`src/rtl/adat_pkg.sv`:
```
// ADAT frame constants, frame types and bit-index mapping.
// Shared by the ADAT transmitter and receivers.
package adat_pkg;

  localparam int ADAT_FRAME_BITS = 256;
  localparam int ADAT_SYNC_ZEROS = 10;
  localparam int ADAT_CHANNELS   = 8;
  localparam int ADAT_SAMPLE_W   = 24;
  localparam int ADAT_NIBBLES    = 48;

  typedef logic [ADAT_SAMPLE_W-1:0] adat_sample_t;

  typedef struct packed {
    logic [3:0]                       user;
    adat_sample_t [ADAT_CHANNELS-1:0] ch;
  } adat_frame_t;

  function automatic logic adat_frame_bit(
    input adat_frame_t f,
    input logic [7:0]  idx
  );
    logic       res;
    int         b;
    int         off;
    int         n;
    int         r;
    logic [1:0] ui;
    logic [2:0] k;
    logic [4:0] sb;
    res = 1'b0;
    b   = int'(idx);
    ui  = '0;
    k   = '0;
    sb  = '0;
    if (b == ADAT_SYNC_ZEROS || b == ADAT_FRAME_BITS - 1) begin
      res = 1'b1;
    end else if (b >= 11 && b <= 14) begin
      ui  = 2'(14 - b);
      res = f.user[ui];
    end else if (b >= 15) begin
      // 5-bit groups: a '1' separator followed by one nibble, MSB first
      off = b - 15;
      n   = off / 5;
      r   = off % 5;
      if (r == 0) begin
        res = 1'b1;
      end else begin
        k   = 3'(n / 6);
        sb  = 5'(23 - 4 * (n % 6) - (r - 1));
        res = f.ch[k][sb];
      end
    end
    return res;
  endfunction

endpackage

```
`src/rtl/adat_tx_nrzi.sv`:
```
// ADAT bit-cell timing and NRZI line register.
// Drives the bit counter and flags the frame-start edge.
module adat_tx_nrzi
  import adat_pkg::*;
#(
  parameter int CLKS_PER_BIT = 2
) (
  input  logic       clk_i,
  input  logic       rst_i,
  input  logic       en_i,
  input  logic       bit_i,
  output logic [7:0] bit_cnt_o,
  output logic       frame_evt_o,
  output logic       adat_o
);

  localparam int DIV_W = (CLKS_PER_BIT > 1) ? $clog2(CLKS_PER_BIT) : 1;
  localparam int BCW   = $clog2(ADAT_FRAME_BITS);
  localparam logic [DIV_W-1:0] DIV_LAST = DIV_W'(CLKS_PER_BIT - 1);

  logic [DIV_W-1:0] div_q, div_d;
  logic [BCW-1:0]   bit_cnt_q, bit_cnt_d;
  logic             adat_q, adat_d;
  logic             cell_start;

  assign cell_start  = en_i && (div_q == '0);
  assign frame_evt_o = cell_start && (bit_cnt_q == '0);
  assign bit_cnt_o   = bit_cnt_q;
  assign adat_o      = adat_q;

  always_comb begin
    div_d     = div_q;
    bit_cnt_d = bit_cnt_q;
    adat_d    = adat_q;
    if (!en_i) begin
      div_d     = '0;
      bit_cnt_d = '0;
    end else begin
      if (div_q == DIV_LAST) begin
        div_d     = '0;
        bit_cnt_d = bit_cnt_q + BCW'(1);
      end else begin
        div_d = div_q + DIV_W'(1);
      end
      if (cell_start) begin
        adat_d = adat_q ^ bit_i;
      end
    end
  end

  always_ff @(posedge clk_i or posedge rst_i) begin
    if (rst_i) begin
      div_q     <= '0;
      bit_cnt_q <= '0;
      adat_q    <= 1'b0;
    end else begin
      div_q     <= div_d;
      bit_cnt_q <= bit_cnt_d;
      adat_q    <= adat_d;
    end
  end

endmodule

```
`src/rtl/adat_transmitter.sv`:
```
// ADAT optical transmitter: 8 channels x 24 bits per frame, NRZI.
// One-deep holding buffer feeds the frame register at each frame start.
module adat_transmitter
  import adat_pkg::*;
#(
  parameter int CLKS_PER_BIT = 2
) (
  input  logic         clk_i,
  input  logic         rst_i,
  input  logic         en_i,
  input  logic [191:0] ch_data_i,
  input  logic [3:0]   user_i,
  input  logic         ch_valid_i,
  output logic         ch_ready_o,
  output logic         adat_o,
  output logic         frame_start_o,
  output logic         underrun_o
);

  adat_frame_t hold_q, hold_d;
  adat_frame_t frame_q, frame_d;
  logic        hold_full_q, hold_full_d;
  logic        frame_start_q, frame_start_d;
  logic        underrun_q, underrun_d;
  logic [7:0]  bit_cnt;
  logic        frame_evt;
  logic        bit_sel;
  logic        xfer;

  assign ch_ready_o    = !hold_full_q;
  assign xfer          = ch_valid_i && ch_ready_o;
  assign frame_start_o = frame_start_q;
  assign underrun_o    = underrun_q;

  // bit 0 is always 0, so loading the frame on the same edge is safe
  assign bit_sel = adat_frame_bit(frame_q, bit_cnt);

  adat_tx_nrzi #(
    .CLKS_PER_BIT(CLKS_PER_BIT)
  ) u_nrzi (
    .clk_i      (clk_i),
    .rst_i      (rst_i),
    .en_i       (en_i),
    .bit_i      (bit_sel),
    .bit_cnt_o  (bit_cnt),
    .frame_evt_o(frame_evt),
    .adat_o     (adat_o)
  );

  always_comb begin
    hold_d        = hold_q;
    hold_full_d   = hold_full_q;
    frame_d       = frame_q;
    frame_start_d = frame_evt;
    underrun_d    = 1'b0;
    if (frame_evt) begin
      if (hold_full_q) begin
        frame_d     = hold_q;
        hold_full_d = 1'b0;
      end else begin
        frame_d    = '0;
        underrun_d = 1'b1;
      end
    end
    if (xfer) begin
      hold_d.user = user_i;
      hold_d.ch   = ch_data_i;
      hold_full_d = 1'b1;
    end
  end

  always_ff @(posedge clk_i or posedge rst_i) begin
    if (rst_i) begin
      hold_q        <= '0;
      hold_full_q   <= 1'b0;
      frame_q       <= '0;
      frame_start_q <= 1'b0;
      underrun_q    <= 1'b0;
    end else begin
      hold_q        <= hold_d;
      hold_full_q   <= hold_full_d;
      frame_q       <= frame_d;
      frame_start_q <= frame_start_d;
      underrun_q    <= underrun_d;
    end
  end

endmodule

```
`config.mk`:
```
export PLATFORM = asap7
export DESIGN_NAME = adat_transmitter
export DESIGN_NICKNAME = d
export VERILOG_FILES = /design/src/rtl/adat_pkg.sv /design/src/rtl/adat_tx_nrzi.sv /design/src/rtl/adat_transmitter.sv
export SDC_FILE = /design/constraint.sdc
export NUM_CORES = 1
export LEC_CHECK = 0
export ABC_AREA = 1
export BUFFER_PORTS_ARGS = -buffer_cell BUFx2_ASAP7_75t_R
export CORE_ASPECT_RATIO = 1.75
export CORE_MARGIN = 1
export CORE_UTILIZATION = 40
export CORNER = BC
export DETAILED_ROUTE_END_ITERATION = 7
export GPL_ROUTABILITY_DRIVEN = 0
export SETUP_SLACK_MARGIN = 20.0
export SLEW_MARGIN = 25
export SYNTH_ARGS = -nofsm -noshare
export SYNTH_HDL_FRONTEND = slang
export SYNTH_SLANG_ARGS = --single-unit
```
`constraint.sdc`:
```
# times in ps, capacitances in fF
create_clock -name clk_i -period 766 [get_ports clk_i]
set_input_delay 38.3 -clock clk_i [delete_from_list [all_inputs] [get_ports clk_i]]
set_output_delay 38.3 -clock clk_i [all_outputs]
set_load 1 [all_outputs]
```
==> results.json, run 1 <==
{
  "synth_most_common_cell": "DFFASRHQNx1",
  "endpoint_kind": "flop",
  "track_usage": 0.100,
  "clk_pin_slew_ps": 21,
  "ys_seq_area_frac": 0.504,
  "synth_top_area_frac": 0.504,
  "fin_util": 0.518,
  "min_to": "u_nrzi.div_q$_DFF_PP0_",
  "grt_overflow": 0,
  "power.total_uw": 3330,
  "ys_dominant_reg_cell": "DFFASRHQNx1",
  "synth_top_area_cell": "DFFASRHQNx1",
  "root_buffer": "BUFx8",
  "r2r_start": "u_nrzi.bit_cnt_o[5]$_DFFE_PP0P_",
  "fin_crit_sh": 0.944,
  "place_ws_ps": 40.3,
  "start_util": 0.405,
  "cp_max_fo": 58,
  "hp-class": "in -> reg",
  "cp-start-kind": "flop",
  "crit_arrival_ps": 782,
  "diodes": 0,
  "fp.dieH_um": 38.5,
  "powerDensity_nw_per_um2": 8560,
  "htreeDepth": 1,
  "seq_area_um2": 154,
  "clk_latency_ps": 72,
  "port_buffers": 203,
  "max-clock-path-buffers": 3,
  "routed_wl_um": 7380,
  "synth_cells": 2027,
  "critPathMaxStageDelay_ps": 58,
  "fin_tns_setup_ps": 0,
  "die_w_um": 22.9,
  "drc": 0,
  "drt-m2-wl_um": 2800,
  "drtIter0Drc": 397,
  "fillers": 3989,
  "hp-start": "en_i",
  "rsz0062_at_grt": "no",
  "hold_viol": 0,
  "period_minus_slack_ps": 723,
  "numCtsBuffers": 20,
  "dieArea_um2": 881,
  "synth_area_leaders": "DFFASRHQNx1, AOI21x1, OA21x2",
  "m4WireLength_um": 402,
  "max_cap_viol_count": 0,
  "grt_pass1_vias": 21185,
  "syn_area_um2": 305,
  "wl_per_cell_um": 2.17,
  "min_path_cells": 3,
  "skew_ps": 8.46,
  "rows": 134,
  "synth.distinct_cells": 30,
  "cts_tree": "built",
  "core_area_um2": 752,
  "multi_input_area_um2": 134,
  "pin_count": 204,
  "slew-limit-headroom": -0.120,
  "clock.fmax_mhz": 1380,
  "worst-r2r-setup-slack_ps": 43,
  "async_flop_share": 1.00,
  "synth_area_per_cell_um2": 0.150,
  "setup-violations-final": 0,
  "vias": 22587,
  "timing.final.ws_setup_ps": 42.8,
  "violations": "max-slew violations",
  "first_pass_iters": 4,
  "synthToLayoutAreaGrowth_pct": 27.7,
  "status": "finished with violations",
  "cp_slowest_cell": "DFFASRHQNx1",
  "reg2reg_depth": 33,
  "crit_required_ps": 825,
  "drv_slew": 44,
  "startpoint": "u_nrzi.bit_cnt_o[5]$_DFFE_PP0P_",
  "place_area_um2": 337,
  "worst_slew_pin_slew_ps": 358,
  "synthTopCellsByCount": "DFFASRHQNx1, AOI21x1, NOR2x1",
  "final_cell_area_um2": 389,
  "drive_gt1_frac": 0.371,
  "ys_seq_elements": 405,
  "wl_m3_um": 4020,
  "r2r_end": "u_nrzi.adat_o$_DFFE_PP0P_",
  "clkSinkCount": 405,
  "vdd.ir_drop.worst_mv": 2.63,
  "yosys_warnings": 1,
  "nNetsFinal": 3319,
  "antenna_left": 0,
  "grt_pass1_wl_um": 11500,
  "grt_max_degree": 149,
  "hpwl_um": 5190,
  "via_per_inst": 6.65,
  "critical_path_class": "reg -> reg",
  "p_leak_uw": 0.181
}
==> final cells by class <==
class,count,share of cell area
clock buffers,29,0.0188
well taps,268,0.0201
repair buffers,810,0.157
inverters,154,0.0180
flip-flops and latches,405,0.394
multi-input cells,1322,0.344
tie cells,405,0.0455
clock inverters,3,0.00206
==> report_power, final <==
| group | internal [µW] | total [µW] | leakage, µW | switching, µW |
|---|---|---|---|---|
| clock | 269 | 545 | 0.00747 | 277 |
| combinational | 661 | 1240 | 0.126 | 577 |
| sequential | 1250 | 1550 | 0.0472 | 304 |
==> metrics by stage <==
step                      hold slack, ps  cells
after floorplan                     37.2   2431
after global placement              39.0   2781
after detailed placement            39.0   2781
after CTS                          -22.2   3377
after global routing              0.0208   3396
final                               2.45   3396
==> sequential cells by signal (all words and copies together) (netlist names) <==
register          count
hold_q              196
frame_start_o         1
frame_q             196
u_nrzi.div_q          1
hold_full_q           1
u_nrzi.bit_cnt_o      8
underrun_o            1
u_nrzi.adat_o         1
==> repair_timing <==
action,in CTS,in global routing
gates resized for setup,0,2
setup endpoints to repair,0,1
hold buffers,564,14
setup buffers,0,0
endpoints found under the hold margin,204,84
==> metal layers <==
metal / up-vias / global-route usage / share of wire
M7: - / 0 / 0
M4: 131 / 0.0126 / 0.054
M1: 8510 / - / -
M5: 2 / 0.0162 / 0.021
M2: 13016 / 0.232 / 0.38
M3: 928 / 0.224 / 0.54
M6: 0 / 0 / 0
==> cell usage in the layout, fill, tap and decap left out, types with 3 or more instances in the layout <==
cell / count
INVx1: 141
XOR2x2: 11
AND3x1: 12
BUFx3: 13
NOR2x1: 256
NAND2x1: 105
OA21x2: 249
NOR2x2: 4
DFFASRHQNx1: 405
AND2x2: 13
AO21x1: 245
BUFx6f: 11
BUFx8: 4
BUFx2: 786
NAND2x2: 5
NOR3x1: 3
OA211x2: 17
NAND3x1: 7
BUFx16f: 23
AOI21x1: 293
OAI21x1: 87
TIEHIx1: 405
INVx2: 10
==> cell families after synthesis <==
family                     Yosys count  share of synthesized area
buffers and inverters              299                     0.0578
adders and majority gates            1                   0.000670
DFF                                405                      0.504
other                                1                   0.000144
xor gates and xnor gates            12                    0.00636
and+or+nand+nor                    411                      0.123
AOI/OAI and AO/OA                  898                      0.309
==> critical path, delay by kind of cell (launching register included) <==
| family | cells | cell delay [ps] |
|---|---|---|
| buffers and inverters | 6 | 151 |
| XOR/XNOR | 1 | 16 |
| flip-flops | 1 | 58 |
| AO/OA/AOI/OAI | 14 | 215 |
| AND/OR/NAND/NOR | 12 | 187 |
==> how the worst max path moves through the flow <==
stage	endpoint	slack [ps]
2_1_floorplan	u_nrzi.adat_o$_DFFE_PP0P_	118
3_3_place_gp	u_nrzi.adat_o$_DFFE_PP0P_	62
3_5_place_dp	u_nrzi.adat_o$_DFFE_PP0P_	40
4_1_cts	u_nrzi.adat_o$_DFFE_PP0P_	35
5_1_grt	u_nrzi.adat_o$_DFFE_PP0P_	26
6_report	u_nrzi.adat_o$_DFFE_PP0P_	43
Note: power is estimated with default switching activity, not from simulation.
==> inputs of run 2 (changes only) <==
ABC_AREA = default   (was 1)
GPL_ROUTABILITY_DRIVEN = default   (was 0)
==> results.json, run 2 <==
{
  "timing.final.ws_setup_ps": 75.9,
  "hold_viol": 0,
  "powerDensity_nw_per_um2": 7710,
  "crit_required_ps": 826,
  "pin_count": 204,
  "first_pass_iters": 5,
  "slew-limit-headroom": 0.224,
  "worst-r2r-setup-slack_ps": 76,
  "cts_setup_buffers": 0,
  "ys_seq_elements": 405,
  "cts_tree": "built",
  "wl_per_cell_um": 2.43,
  "synth_most_common_cell": "DFFASRHQNx1",
  "clockPowerShare": 0.194,
  "rsz0062_at_grt": "no",
  "vdd.ir_drop.worst_mv": 4.20,
  "status": "completed",
  "synth_area_leaders": "DFFASRHQNx1, OAI21x1, OA21x2",
  "yosys_warnings": 1,
  "grt_use_m4": 0.0139,
  "synth_area_per_cell_um2": 0.156,
  "synth_top_area_cell": "DFFASRHQNx1",
  "clock.fmax_mhz": 1450,
  "drv_slew": 0,
  "drtIter0Drc": 490,
  "via_per_inst": 7.04,
  "critical_path_class": "reg -> reg",
  "hp-class": "in -> reg",
  "grt_overflow": 0,
  "cp-start-kind": "flop",
  "swShare": 0.327,
  "htreeDepth": 1,
  "max_cap_viol_count": 0,
  "ys_seq_area_frac": 0.509,
  "clkSinkCount": 405,
  "m2_usage": 0.233,
  "die_w_um": 22.8,
  "worst_slew_pin_slew_ps": 248,
  "drc": 0,
  "cp_max_fo": 18,
  "port_buffers": 203,
  "max-clock-path-buffers": 3,
  "p_sw_uw": 967,
  "async_flop_share": 1.00,
  "syn_area_um2": 302,
  "clk_pin_slew_ps": 16,
  "fp.dieH_um": 38.3,
  "ys_dominant_reg_cell": "DFFASRHQNx1",
  "clk_latency_ps": 74,
  "nNetsFinal": 3199,
  "pwr-share-seq": 0.488,
  "synth_top_area_frac": 0.509,
  "grt_pass1_wl_um": 12000,
  "cellInternalPower_uw": 1990,
  "fin_hold_ws_ps": 3.59,
  "fin_crit_sh": 0.901,
  "core_area_um2": 750,
  "setup-violations-final": 0,
  "endpoint_kind": "flop",
  "mostFrequentLayoutCell": "BUFx2",
  "synth.distinct_cells": 44,
  "dieArea_um2": 873,
  "final_cell_area_um2": 384,
  "skew_ps": 8.27,
  "grt_max_degree": 142,
  "post_layout_nonfiller_instances": 3280,
  "cts-resized-gates": 0,
  "antenna_left": 0,
  "diodes": 0,
  "drive_gt1_frac": 0.398,
  "globalplace.congestion": 0.644,
  "synthTopCellsByCount": "DFFASRHQNx1, NAND2x1, OR3x1",
  "synth_cells": 1940,
  "track_usage": 0.108,
  "start_util": 0.402,
  "root_buffer": "BUFx8",
  "synthToLayoutAreaGrowth_pct": 27.2,
  "grt_busiest_layer": "M3",
  "place_area_um2": 332,
  "grt_pass1_vias": 21298,
  "cts_hold_buf": 543,
  "vias": 23088,
  "hpwl_um": 5560,
  "rows": 134,
  "power_frac_comb": 0.317,
  "fin_tns_setup_ps": 0,
  "use_m3": 0.244,
  "placed_cells": 2672,
  "period_minus_slack_ps": 690,
  "routed_wl_um": 7980,
  "place_ws_ps": 87.3,
  "numCtsBuffers": 21,
  "layout_common_cells": "BUFx2, DFFASRHQNx1, TIEHIx1",
  "p_leak_uw": 0.194,
  "crit_arrival_ps": 750
}
-- run 2: cell count changes after synthesis, moves of 13 or more --
cell     delta
AO221x1    +13
AND3x1     +84
AO21x1    -197
NAND2x1   +147
AND2x2     +35
OR4x1      +33
INVx1     -105
OA21x2     -21
AOI21x1   -271
OR3x1     +233
OA211x2    +14
OAI21x1   +120
XNOR2x2    +15
NOR2x1    -244
-- run 2: cell type report --
cell class | instances | area (µm²)
clock inverter | 11 | 1.57
clock buffer | 26 | 7.25
multi-input combinational | 1327 | 134
timing repair buffer | 799 | 60.1
sequential | 405 | 154
tie | 405 | 17.7
fill | 3833 | 366
inverter | 39 | 1.81
tap | 268 | 7.81
-- run 2: cell families after synthesis --
group,count (synthesis),share of synthesized area
AND/OR/NAND/NOR,717,0.213
AO/OA/AOI/OAI,588,0.218
flip-flops,405,0.509
buffers and inverters,207,0.0483
XOR/XNOR,18,0.00961
adder cells (fa/ha/maj),4,0.00198
other,1,0.000145
-- run 2: worst max-delay path, cell delays in order (launching register included) --
cell and delay (ps):
DFFASRHQNx1 68, OR4x1 72, AND5x1 38, OR4x1 48, OA211x2 37, AO22x1 22, AOI221x1 41, XNOR2x2 37
AOI221x1 18, OA21x2 29, AND2x2 22, AND3x1 19, INVx1 6, AO21x1 16, OAI21x1 9, FAx1 80
NAND2x1 24, OA33x2 24, AND4x1 21, OA211x2 22, XNOR2x1 16
-- run 2: layer usage --
| metal | vias up | part of all wire | routed length, µm |
|---|---|---|---|
| M5 | 0 | 0.045 | 357 |
| M4 | 186 | 0.063 | 499 |
| M3 | 1171 | 0.55 | 4400 |
| M1 | 8487 | - | - |
| M2 | 13244 | 0.34 | 2720 |
| M6 | 0 | 0 | 0 |
| M7 | - | 0 | 0 |
-- run 2: path summary, 6_finish.rpt --
check	start	endpoint	depth (start not counted)
setup / recovery	u_nrzi.bit_cnt_o[2]$_DFFE_PP0P_	u_nrzi.adat_o$_DFFE_PP0P_	20
hold / removal	ch_data_i[113]	hold_q[113]$_DFFE_PP0P_	4
setup reg to reg	u_nrzi.bit_cnt_o[2]$_DFFE_PP0P_	u_nrzi.adat_o$_DFFE_PP0P_	20
hold reg to reg	frame_q[32]$_DFFE_PP0P_	frame_q[32]$_DFFE_PP0P_	1
max in group asynchronous	rst_i	hold_q[5]$_DFFE_PP0P_	6
min in group asynchronous	rst_i	frame_start_o$_DFF_PP0_	5
-- run 2: through the flow --
step	power, µW	util
6_report	2960	0.512
5_1_grt	3040	0.512
4_1_cts	2960	0.508
3_5_place_dp	2230	0.443
3_3_place_gp	2220	0.443
2_1_floorplan	2080	-
-- run 2: power groups by stage --
| stage | sequential [µW] | combinational [µW] | clock [µW] |
|---|---|---|---|
| floorplan | 1400 | 677 | 0 |
| global placement | 1470 | 751 | 0 |
| detailed placement | 1470 | 759 | 0 |
| CTS | 1450 | 924 | 581 |
| global route | 1460 | 981 | 600 |
| finish | 1450 | 939 | 575 |
